**src/rtl/seq_detect_param.sv**
```systemverilog
// seq_detect_param: W-bit serial pattern detector with qualified input,
// overlap mode and a saturating match counter.
//
// Parameters: W (pattern length), PATTERN (PATTERN[W-1] arrives first),
//   CNT_W (match counter width).
// Ports:
//   clk        rising-edge clock
//   rst        synchronous active-low reset
//   x, x_vld   serial bit and its qualifier
//   overlap    1 = overlapping detection, 0 = restart after a match
//   clr        synchronous clear of history, counter and match
//   match      registered one-cycle pulse after the completing bit
//   match_cnt  saturating match count since reset/clr
//   cnt_sat    high while match_cnt is all ones
// Macro SEQ_DET_PROG_EN adds pat_in/pat_ld and a loadable pattern register.
module seq_detect_param #(
  parameter int             W       = 4,
  parameter logic [W-1:0]   PATTERN = 4'b1011,
  parameter int             CNT_W   = 8
) (
  input  logic             clk,
  input  logic             rst,
  input  logic             x,
  input  logic             x_vld,
  input  logic             overlap,
  input  logic             clr,
`ifdef SEQ_DET_PROG_EN
  input  logic [W-1:0]     pat_in,
  input  logic             pat_ld,
`endif
  output logic             match,
  output logic [CNT_W-1:0] match_cnt,
  output logic             cnt_sat
);

  localparam int LW = $clog2(W + 1);
  localparam logic [LW-1:0] LEN_FULL = LW'(W);

  logic [W-1:0]     hist_q, hist_d;
  logic [LW-1:0]    len_q, len_d;
  logic             match_q, match_d;
  logic [CNT_W-1:0] cnt_q, cnt_d;
  logic             sat_q, sat_d;
  logic [W-1:0]     pat;

`ifdef SEQ_DET_PROG_EN
  logic [W-1:0]     pat_q, pat_d;
  assign pat = pat_q;
`else
  assign pat = PATTERN;
`endif

  logic [W-1:0]  hist_upd;
  logic [LW-1:0] len_upd;
  logic          hit;

  // Candidate state if the current bit is accepted.
  assign hist_upd = {hist_q[W-2:0], x};
  assign len_upd  = (len_q == LEN_FULL) ? len_q : len_q + LW'(1);
  assign hit      = (hist_upd == pat) && (len_upd == LEN_FULL);

  always_comb begin
    hist_d  = hist_q;
    len_d   = len_q;
    match_d = 1'b0;
    cnt_d   = cnt_q;
`ifdef SEQ_DET_PROG_EN
    pat_d   = pat_q;
`endif
    if (clr) begin
      hist_d = '0;
      len_d  = '0;
      cnt_d  = '0;
    end
`ifdef SEQ_DET_PROG_EN
    else if (pat_ld) begin
      pat_d  = pat_in;
      hist_d = '0;
      len_d  = '0;
    end
`endif
    else if (x_vld) begin
      hist_d  = hist_upd;
      // Non-overlap mode forgets progress once a match completes.
      len_d   = (hit && !overlap) ? '0 : len_upd;
      match_d = hit;
      if (hit && !sat_q) begin
        cnt_d = cnt_q + CNT_W'(1);
      end
    end
    sat_d = &cnt_d;
  end

  always_ff @(posedge clk) begin
    if (!rst) begin
      hist_q  <= '0;
      len_q   <= '0;
      match_q <= 1'b0;
      cnt_q   <= '0;
      sat_q   <= 1'b0;
`ifdef SEQ_DET_PROG_EN
      pat_q   <= PATTERN;
`endif
    end else begin
      hist_q  <= hist_d;
      len_q   <= len_d;
      match_q <= match_d;
      cnt_q   <= cnt_d;
      sat_q   <= sat_d;
`ifdef SEQ_DET_PROG_EN
      pat_q   <= pat_d;
`endif
    end
  end

  assign match     = match_q;
  assign match_cnt = cnt_q;
  assign cnt_sat   = sat_q;

endmodule

```
**config.mk**
```make
export PLATFORM = ihp-sg13g2
export DESIGN_NAME = seq_detect_param
export DESIGN_NICKNAME = d
export VERILOG_FILES = /design/src/rtl/seq_detect_param.sv
export SDC_FILE = /design/constraint.sdc
export NUM_CORES = 1
export LEC_CHECK = 0
export ABC_AREA = 1
export BUFFER_PORTS_ARGS = -buffer_cell sg13g2_buf_2
export CORE_AREA = 18 18 81 84
export CTS_CLUSTER_SIZE = 6
export DETAILED_ROUTE_END_ITERATION = 10
export DIE_AREA = 0 0 99 102
export HOLD_SLACK_MARGIN = 0.03
export PLACE_DENSITY = 0.67
export SETUP_SLACK_MARGIN = 0.1
export SYNTH_ARGS = -nofsm -noshare
export SYNTH_HDL_FRONTEND = slang
export SYNTH_SLANG_ARGS = --single-unit
```
**constraint.sdc**
```tcl
create_clock -name clk -period 1.2 [get_ports clk]
set_input_delay 0.06 -clock clk [delete_from_list [all_inputs] [get_ports clk]]
set_output_delay 0.06 -clock clk [all_outputs]
set_load 0.01 [all_outputs]
```
==> results.sh, run 1 <==
export IMPL_grtUsageTotal_pct=4.318
export IMPL_vdd_drop_max_uv=3150
export IMPL_status="finished with violations"
export IMPL_die_area_mm2=0.01010
export IMPL_path_cells="nand3_1 -> nand2_2 -> nand4_1 -> buf_2 -> inv_2 -> nor2_2 -> nor3_2 -> nand2_1 -> nor2_1 -> nand2_1 -> nor2_2 -> nand2_2 -> nor2_2"
export IMPL_whs_path_depth=3
export IMPL_drive_gt1_share_pct=28.99
export IMPL_wire_per_inst_um=16.62
export IMPL_hp_start="overlap"
export IMPL_drv_fanout=0
export IMPL_drt_pass1_iterations=4
export IMPL_endpoint_kind="flip-flop"
export IMPL_worst_setup_path_start_kind="flip-flop"
export IMPL_vias=823
export IMPL_critical_path_max_stage_delay_ns=0.21
export IMPL_yosys_area_top_type_share_pct=51.31
export IMPL_yosysUniqueCellTypes=18
export IMPL_setup_viol=7
export IMPL_whs_ns=0.05851
export IMPL_avgSynthCellArea_um2=14.83
export IMPL_violations="setup timing"
export IMPL_synth_top_cells_by_count="19 x inv_1, 16 x dfrbpq_1, 12 x nand2_1"
export IMPL_rows=17
export IMPL_nets=174
export IMPL_metal3WireLength_um=1156
export IMPL_routed_wl_um=2808
export IMPL_p_per_area_mw_per_mm2=478.6
export IMPL_tns_ns=-0.5179
export IMPL_ys_flop_type="dfrbpq_1"
export IMPL_synth_most_common_cell="inv_1"
export IMPL_ys_seq_area_share_pct=51.31
export IMPL_arrival_ns=1.40
export IMPL_ant_nets=0
export IMPL_ys_seq_elements=16
export IMPL_finalClockSkew_ns=0.003595
export IMPL_finalHoldViolCount=0
export IMPL_cts_sinks=16
export IMPL_place_hpwl_um=2151
export IMPL_drv_slew=0
export IMPL_grt_pass1_wl_um=4629
export IMPL_cts_made_buffers=5
export IMPL_hp_class="in2reg"
export IMPL_min_period_ns=1.328
export IMPL_cts_root_buffer="buf_2"
export IMPL_max_freq_mhz=753.0
export IMPL_tightest_slew_ns=0.1766
export IMPL_routabilityCongestion=0.4710
export IMPL_path_class="reg2reg"
export IMPL_clockBufferDepth=2
export IMPL_setup_ws_ns=-0.1281
export IMPL_clk_latency_ns=0.19
export IMPL_die_y_um=102
export IMPL_synth_largest_area_cell="dfrbpq_1"
export IMPL_die_width_um=99
export IMPL_max_cap_violations=0
export IMPL_cp_num_buf_inv=2
export IMPL_worstPathRequired_ns=1.27
export IMPL_antenna_cells=0
export IMPL_numPortBuffers=15
export IMPL_metal4_length_um=177
export IMPL_critical_path_max_fanout=3
export IMPL_netlist_top_cells_area="dfrbpq_1 51%, inv_1 6.8%, nand2_1 5.7%"
export IMPL_wl_metal2_um=1475
export IMPL_start_util_pct=38.10
export IMPL_drcViolationCount=0
export IMPL_drtIter0Drc=59
export IMPL_nWellTaps=0
export IMPL_syn2layout_area_growth_pct=36.94
export IMPL_grt_ovfl_total=0
export IMPL_grt_start_max_net_pins=8
export IMPL_crit_path_top_delay_cell="dfrbpq_2"
export IMPL_syn_area_mm2=0.001528
export IMPL_rrSetupSlack_ns=-0.13
export IMPL_avgViaCountPerCell=4.870
export IMPL_crit_top_cell="nor2_2"
export IMPL_rsz0062_at_grt="true"
export IMPL_syn_instance_count=103
export IMPL_path_clk_slew_ns=0.05
export IMPL_ios=16
export IMPL_cts_tree="done"
export IMPL_grt_pass1_vias=865
export IMPL_hold_end="len_q[2]"
export IMPL_fin_crit_sh_pct=110.7
export IMPL_maxSlewHeadroom_pct=92.96
export IMPL_core_mm2=0.004010
export IMPL_antenna_found_initial=0
export IMPL_r2r_end="cnt_sat"
export IMPL_cts_htree_levels=2
export IMPL_p_leak_nw=125.9
export IMPL_yosys_warnings=1
export IMPL_r2r_start="len_q[0]"
export IMPL_reg2regPathDepth=13
export IMPL_cp_top_family="simple AND/OR/NAND/NOR gates"
-- worst reg2reg max path: stages, from the launching register on --
cell,delay [ns]
dfrbpq_2,0.21
nand3_1,0.12
nand2_2,0.07
nand4_1,0.19
buf_2,0.14
inv_2,0.03
nor2_2,0.03
nor3_2,0.08
nand2_1,0.06
nor2_1,0.06
nand2_1,0.06
nor2_2,0.06
nand2_2,0.06
nor2_2,0.04
-- placed cells by master, fill, tap and decap left out, drive strengths merged --
| cell type | count |
|---|---|
| tiehi | 16 |
| dfrbpq | 16 |
| nand4 | 2 |
| dlygate4sd3 | 1 |
| nor2 | 15 |
| nor2b | 1 |
| o21ai | 4 |
| and2 | 4 |
| nor4 | 1 |
| a21oi | 6 |
| nand3 | 6 |
| buf | 50 |
| nand2b | 2 |
| inv | 19 |
| nor3 | 8 |
| nand2 | 17 |
| xnor2 | 1 |
-- area by class of cell --
| cell class | count | area [µm²] |
|---|---|---|
| clock buffer | 8 | 67.13 |
| fill | 247 | 1918 |
| inverter | 19 | 108.9 |
| multi-input combinational | 67 | 660.4 |
| sequential | 16 | 789.3 |
| tie | 16 | 116.1 |
| timing repair buffer | 43 | 350.2 |
-- repair_timing --
action,4_1_cts,5_1_grt
setup buffers,2,7
setup endpoints to repair,6,8
gates resized for setup,5,4
hold buffers,0,1
pin swaps,0,4
endpoints found under the hold margin,0,2
-- cells by family after synthesis --
group	Yosys count	synth area share, %
simple gates	56	34.56
buf+inv	19	6.770
flops	16	51.31
compound gates	10	5.938
xor+xnor	1	0.9501
other cells	1	0.4751
-- where the power goes --
group	switching (mW)	internal (mW)	total (mW)
registers	0.00237	0.725	0.728
clock network	0.124	0.110	0.234
logic	0.0255	0.0140	0.0395
-- worst max-delay path by stage --
stage	slack, ns	depth (start not counted)	start	to
after global placement	-0.07	10	hist_q[1]	cnt_sat
after detailed placement	-0.09	11	len_q[2]	cnt_sat
after floorplan	0.04	10	hist_q[1]	cnt_sat
after CTS	-0.1	10	len_q[2]	match_cnt[6]
after global routing	-0.26	11	len_q[2]	cnt_sat
final	-0.13	13	len_q[0]	cnt_sat
-- per-stage QoR --
| step | cells | util (%) | setup WS (ns) | instance area (µm²) | power (mW) |
|---|---|---|---|---|---|
| 2_1_floorplan | 118 | - | 0.03913 | 1649 | 0.7574 |
| 3_3_place_gp | 151 | 47.78 | -0.07309 | 1916 | 0.7733 |
| 3_5_place_dp | 151 | 47.78 | -0.08653 | 1916 | 0.7745 |
| 4_1_cts | 161 | 50.18 | -0.09627 | 2012 | 1.006 |
| 5_1_grt | 169 | 52.17 | -0.2612 | 2092 | 1.047 |
| 6_report | 169 | 52.17 | -0.1281 | 2092 | 1.001 |
-- per-layer routing --
| metal | GRT usage [%] | vias to the layer above | part of all wire, % |
|---|---|---|---|
| Metal2 | 10.63 | 346 | 53 |
| Metal5 | 0 | - | 0 |
| Metal3 | 6.615 | 27 | 41 |
| Metal4 | 0.4701 | 0 | 6.3 |
| Metal1 | - | 450 | - |
-- state kept, by name, summed over array words and instances (netlist names) --
| register | count |
|---|---|
| len_q | 3 |
| hist_q | 3 |
| match_cnt | 8 |
| match | 1 |
| cnt_sat | 1 |
(Power assumes the default switching activity.)
==> run 2: changes to the inputs <==
--- a/config.mk
+++ b/config.mk
@@ -7,12 +7,13 @@
 export LEC_CHECK = 0
 export ABC_AREA = 1
 export BUFFER_PORTS_ARGS = -buffer_cell sg13g2_buf_2
-export CORE_AREA = 18 18 81 84
+export CELL_PAD_IN_SITES_DETAIL_PLACEMENT = 1
+export CELL_PAD_IN_SITES_GLOBAL_PLACEMENT = 1
+export CORE_UTILIZATION = 38
 export CTS_CLUSTER_SIZE = 6
 export DETAILED_ROUTE_END_ITERATION = 10
-export DIE_AREA = 0 0 99 102
 export HOLD_SLACK_MARGIN = 0.03
-export PLACE_DENSITY = 0.67
+export PLACE_DENSITY = 0.8
 export SETUP_SLACK_MARGIN = 0.1
 export SYNTH_ARGS = -nofsm -noshare
 export SYNTH_HDL_FRONTEND = slang
==> run 2 against run 1 <==
Net effect: the flow still finishes with violations (setup timing); first-iteration DRC count increased by 1.7%; final cell count increased by 2.4%; via count rose by 7.4%; clock power grew 2%; sequential cell count stayed put; combinational power grew 4%; count of clock-buffer cells in the layout is the same.
==> results.sh, run 2 (same netlist as run 1, synthesis figures left out) <==
export IMPL_cts_root_buffer="buf_2"
export IMPL_tightest_slew_ns=0.2769
export IMPL_rrSetupSlack_ns=-0.23
export IMPL_cts_sinks=16
export IMPL_worst_setup_path_start_kind="flip-flop"
export IMPL_setup_viol=7
export IMPL_die_width_um=98.41
export IMPL_nets=178
export IMPL_antenna_cells=0
export IMPL_die_area_mm2=0.009684
export IMPL_grt_ovfl_total=0
export IMPL_grt_start_max_net_pins=8
export IMPL_maxSlewHeadroom_pct=88.96
export IMPL_final_common_cell="buf_1"
export IMPL_place_hpwl_um=2509
export IMPL_clk_latency_ns=0.19
export IMPL_ios=16
export IMPL_drt_pass1_iterations=4
export IMPL_reg2regPathDepth=11
export IMPL_final_cell_mix="30 x buf_1, 25 x buf_2, 17 x inv_1"
export IMPL_place_inst=152
export IMPL_p_leak_nw=91.17
export IMPL_syn2layout_area_growth_pct=40.02
export IMPL_grt_pass1_wl_um=5472
export IMPL_worstPathRequired_ns=1.26
export IMPL_tns_ns=-1.028
export IMPL_endpoint_kind="flip-flop"
export IMPL_r2r_end="cnt_sat"
export IMPL_nWellTaps=0
export IMPL_vias=884
export IMPL_routed_wl_um=3566
export IMPL_routabilityCongestion=0.4704
export IMPL_drtIter0Drc=60
export IMPL_grtUsageTotal_pct=5.442
export IMPL_cts_made_buffers=5
export IMPL_drive_gt1_share_pct=32.37
export IMPL_fin_cells=173
export IMPL_hp_class="in2reg"
export IMPL_grt_pass1_vias=912
export IMPL_p_per_area_mw_per_mm2=470.4
export IMPL_largest_register_ffs=8
export IMPL_final_cell_area_mm2=0.002139
export IMPL_cts_tree="done"
export IMPL_path_cells="buf_1 -> nand2_2 -> nand2_2 -> nand4_1 -> nor3_2 -> nand4_1 -> nand2b_1 -> nand2_2 -> nor2b_2 -> nand2_2 -> nor2_2"
export IMPL_r2r_start="len_q[2]"
export IMPL_critical_path_max_fanout=4
export IMPL_clockBufferDepth=2
export IMPL_rsz0062_at_grt="true"
export IMPL_start_util_pct=40.17
export IMPL_violations="setup timing"
export IMPL_die_y_um=98.41
export IMPL_core_mm2=0.003803
export IMPL_numPortBuffers=15
export IMPL_path_clk_slew_ns=0.06
export IMPL_max_freq_mhz=698.7
export IMPL_vdd_drop_max_uv=3258
export IMPL_wire_per_inst_um=20.61
export IMPL_dpl_instance_area_mm2=0.001923
export IMPL_crit_top_cell="nand2_2"
export IMPL_avgViaCountPerCell=5.110
export IMPL_min_period_ns=1.431
export IMPL_whs_ns=0.05291
export IMPL_finalClockSkew_ns=0.006724
export IMPL_antenna_found_initial=0
export IMPL_path_class="reg2reg"
export IMPL_rows=16
export IMPL_drcViolationCount=0
export IMPL_drv_fanout=0
export IMPL_critical_path_max_stage_delay_ns=0.27
export IMPL_crit_path_top_delay_cell="nand4_1"
export IMPL_cts_htree_levels=2
export IMPL_finalHoldViolCount=0
export IMPL_max_cap_violations=0
export IMPL_fin_crit_sh_pct=119.3
export IMPL_ant_nets=0
export IMPL_hp_start="rst"
export IMPL_drv_slew=0
export IMPL_status="finished with violations"
export IMPL_setup_ws_ns=-0.2312
export IMPL_whs_path_depth=2
export IMPL_hold_end="match_cnt[3]"
export IMPL_arrival_ns=1.50
[run 2: repair_timing]
item                                    CTS  global route
pin swaps                                 2             6
setup buffers                             5             8
gates resized for setup                   5            12
hold buffers                              0             0
endpoints found under the setup margin    7             9
[run 2: metrics by stage]
| stage | util [%] | worst slack, ns | power (mW) |
|---|---|---|---|
| final | 56.25 | -0.2312 | 1.006 |
| after global routing | 56.25 | -0.3942 | 1.046 |
| after CTS | 53.67 | -0.1167 | 1.011 |
| after detailed placement | 50.57 | -0.1172 | 0.7760 |
| after global placement | 50.57 | -0.08636 | 0.7743 |
| after floorplan | - | 0.03913 | 0.7574 |
[run 2: worst max path at each step]
stage / from / depth (start not counted) / slack, ns / to
5_1_grt: len_q[2] / 10 / -0.39 / match_cnt[6]
3_5_place_dp: len_q[2] / 11 / -0.12 / cnt_sat
3_3_place_gp: hist_q[1] / 10 / -0.09 / cnt_sat
4_1_cts: len_q[2] / 10 / -0.12 / match_cnt[6]
2_1_floorplan: hist_q[1] / 10 / 0.04 / cnt_sat
6_report: len_q[2] / 11 / -0.23 / cnt_sat
[run 2: area by class of cell]
class / instances / area, µm²
Multi-Input combinational cell: 67 / 678.6
Inverter: 19 / 110.7
Fill cell: 291 / 1664
Timing Repair Buffer: 47 / 377.4
Sequential cell: 16 / 789.3
Clock buffer: 8 / 67.13
Tie cell: 16 / 116.1
[run 2: per-layer routing]
metal	part of all wire [%]	vias to the layer above	routed length [µm]	track usage, %
Metal5	0.11	-	4	0
Metal4	3.6	2	129	0.1037
Metal3	36	27	1272	7.316
Metal2	61	397	2160	15.46
Metal1	-	458	-	-
[run 2: report_power, final]
| group | switching [mW] | internal, mW |
|---|---|---|
| Combinational | 0.0283 | 0.0126 |
| Sequential | 0.00228 | 0.724 |
| Clock | 0.128 | 0.110 |
| Total | 0.159 | 0.848 |
[run 2: critical path: cells and delay by family, from the launching register on]
family                 cells  cell delay (ns)
buffers and inverters      1             0.08
DFF                        1             0.20
and+or+nand+nor           10             1.04
==> run 3: changes to the inputs <==
--- a/config.mk
+++ b/config.mk
@@ -7,7 +7,7 @@
 export LEC_CHECK = 0
 export ABC_AREA = 1
 export BUFFER_PORTS_ARGS = -buffer_cell sg13g2_buf_2
-export CELL_PAD_IN_SITES_DETAIL_PLACEMENT = 1
+export CELL_PAD_IN_SITES_DETAIL_PLACEMENT = 0
 export CELL_PAD_IN_SITES_GLOBAL_PLACEMENT = 1
 export CORE_UTILIZATION = 38
 export CTS_CLUSTER_SIZE = 6
==> constraint.sdc (replaced) <==
create_clock -name clk -period 1.2 [get_ports clk]
set_input_delay 0.06 -clock clk [delete_from_list [all_inputs] [get_ports clk]]
set_output_delay 0.06 -clock clk [all_outputs]
set_load 0.02 [all_outputs]
==> run 3 against run 2 <==
Net effect: the flow still finishes with violations (setup timing); worst hold slack better by 0.0081 ns; register-to-register slack gained 0.12 ns; worst setup slack better by 0.12 ns; final cell count decreased by 1.2%; final area down 1.2%; clock power shrank 3%; count of clock-buffer cells in the layout did not move; sequential cell count unchanged; routed wire length down 19%; non-clock buffer count fell by 2; highest routed layer is now Metal4.
==> results.sh, run 3 (same netlist as run 1, synthesis figures left out) <==
export IMPL_status="finished with violations"
export IMPL_violations="setup timing"
export IMPL_drv_slew=0
export IMPL_cts_tree="done"
export IMPL_setup_viol=4
export IMPL_final_cell_mix="32 x buf_1, 20 x buf_2, 17 x inv_1"
export IMPL_vdd_drop_max_uv=6196
export IMPL_hp_start="overlap"
export IMPL_fin_crit_sh_pct=109.6
export IMPL_core_mm2=0.003803
export IMPL_grt_ovfl_total=0
export IMPL_max_freq_mhz=760.2
export IMPL_syn2layout_area_growth_pct=38.36
export IMPL_grt_start_max_net_pins=8
export IMPL_grtUsageTotal_pct=5.031
export IMPL_die_y_um=98.41
export IMPL_metal3WireLength_um=1179
export IMPL_whs_ns=0.06101
export IMPL_routabilityCongestion=0.4703
export IMPL_crit_path_top_delay_cell="nand4_1"
export IMPL_path_class="reg2reg"
export IMPL_start_util_pct=40.17
export IMPL_worst_setup_path_start_kind="flip-flop"
export IMPL_largest_register_ffs=8
export IMPL_p_leak_nw=111.9
export IMPL_die_area_mm2=0.009684
export IMPL_endpoint_kind="flip-flop"
export IMPL_numPortBuffers=15
export IMPL_antenna_cells=0
export IMPL_routed_top_layer="Metal4"
export IMPL_cts_made_buffers=5
export IMPL_final_common_cell="buf_1"
export IMPL_power_mw=1.001
export IMPL_clockBufferDepth=2
export IMPL_p_per_area_mw_per_mm2=473.7
export IMPL_ant_nets=0
export IMPL_path_cells="nand2b_1 -> nor2_2 -> nand4_1 -> inv_1 -> nor2_2 -> nor3_2 -> nand2_1 -> nor2_1 -> nand2_1 -> nor2_1 -> nand2_2 -> nor2_2"
export IMPL_setup_ws_ns=-0.1154
export IMPL_grt_pass1_vias=874
export IMPL_drcViolationCount=0
export IMPL_place_inst=152
export IMPL_fin_cells=171
export IMPL_cts_root_buffer="buf_2"
export IMPL_critical_path_max_stage_delay_ns=0.23
export IMPL_arrival_ns=1.39
export IMPL_rsz0062_at_grt="true"
export IMPL_dpl_instance_area_mm2=0.001923
export IMPL_final_cell_area_mm2=0.002114
export IMPL_rows=16
export IMPL_drv_fanout=0
export IMPL_cts_sinks=16
export IMPL_avgViaCountPerCell=4.860
export IMPL_r2r_start="hist_q[1]"
export IMPL_routed_wl_um=2903
export IMPL_place_ws_ns=-0.1077
export IMPL_finalHoldViolCount=0
export IMPL_maxSlewHeadroom_pct=91.31
export IMPL_nets=176
export IMPL_wire_per_inst_um=16.98
export IMPL_critical_path_max_fanout=4
export IMPL_cp_startpoint="hist_q[1]"
export IMPL_drtIter0Drc=74
export IMPL_grt_pass1_wl_um=5025
export IMPL_min_period_ns=1.315
export IMPL_place_hpwl_um=2228
export IMPL_drive_gt1_share_pct=28.65
export IMPL_path_clk_slew_ns=0.05
export IMPL_crit_top_cell="nor2_2"
export IMPL_utilization_pct=55.58
export IMPL_wl_metal2_um=1616
export IMPL_worstPathRequired_ns=1.27
export IMPL_drt_pass1_iterations=4
export IMPL_tns_ns=-0.2811
export IMPL_ios=16
export IMPL_finalClockSkew_ns=0.009608
export IMPL_antenna_found_initial=0
export IMPL_die_width_um=98.41
export IMPL_nWellTaps=0
export IMPL_hp_class="in2reg"
export IMPL_tightest_slew_ns=0.2179
export IMPL_vias=831
export IMPL_max_cap_violations=0
export IMPL_clk_latency_ns=0.19
export IMPL_cts_htree_levels=2
export IMPL_metal4_length_um=107
run 3: cell types whose count changed in the layout (fill, tap and decap cells not counted):
cell / previous run / this run
nor2_2: 9 / 6
dlygate4sd3_1: 0 / 1
nand2_1: 8 / 7
nand2_2: 9 / 10
inv_2: 1 / 2
nor2_1: 6 / 9
inv_4: 1 / 0
buf_2: 25 / 20
buf_1: 30 / 32
run 3: routing by layer:
metal | track usage (%) | vias up
Metal1 | - | 457
Metal2 | 13.54 | 356
Metal3 | 7.393 | 18
Metal4 | 0 | 0
Metal5 | 0 | -
run 3: timing repair:
action                                  in CTS  in global routing
pin swaps                                    0                  1
gates resized for setup                      5                  4
endpoints found under the setup margin       6                  8
endpoints found under the hold margin        0                  3
hold buffers                                 0                  1
setup buffers                                5                  5
run 3: critical path, delay by kind of cell (launching register included):
family        cells  cell delay, ns
buf+inv           1            0.08
flops             1            0.18
simple gates     11            0.95
run 3: cell type report:
class | count | area (µm²)
fill | 231 | 1689
sequential | 16 | 789.3
timing repair buffer | 45 | 362.9
clock buffer | 8 | 67.13
multi-input combinational | 67 | 671.3
inverter | 19 | 107.1
tie | 16 | 116.1
run 3: power by group:
part           internal [mW]  switching (mW)
clock network          0.110           0.123
registers              0.725         0.00232
logic                 0.0146          0.0264
total                  0.850           0.151
run 3: worst paths after layout:
check / to / slack (ns) / cells after the start
worst max register to register: cnt_sat / -0.12 / 12
worst min register to register: hist_q[2] / 0.37 / 3
worst max-delay path: cnt_sat / -0.12 / 12
worst min-delay path: len_q[2] / 0.06 / 3
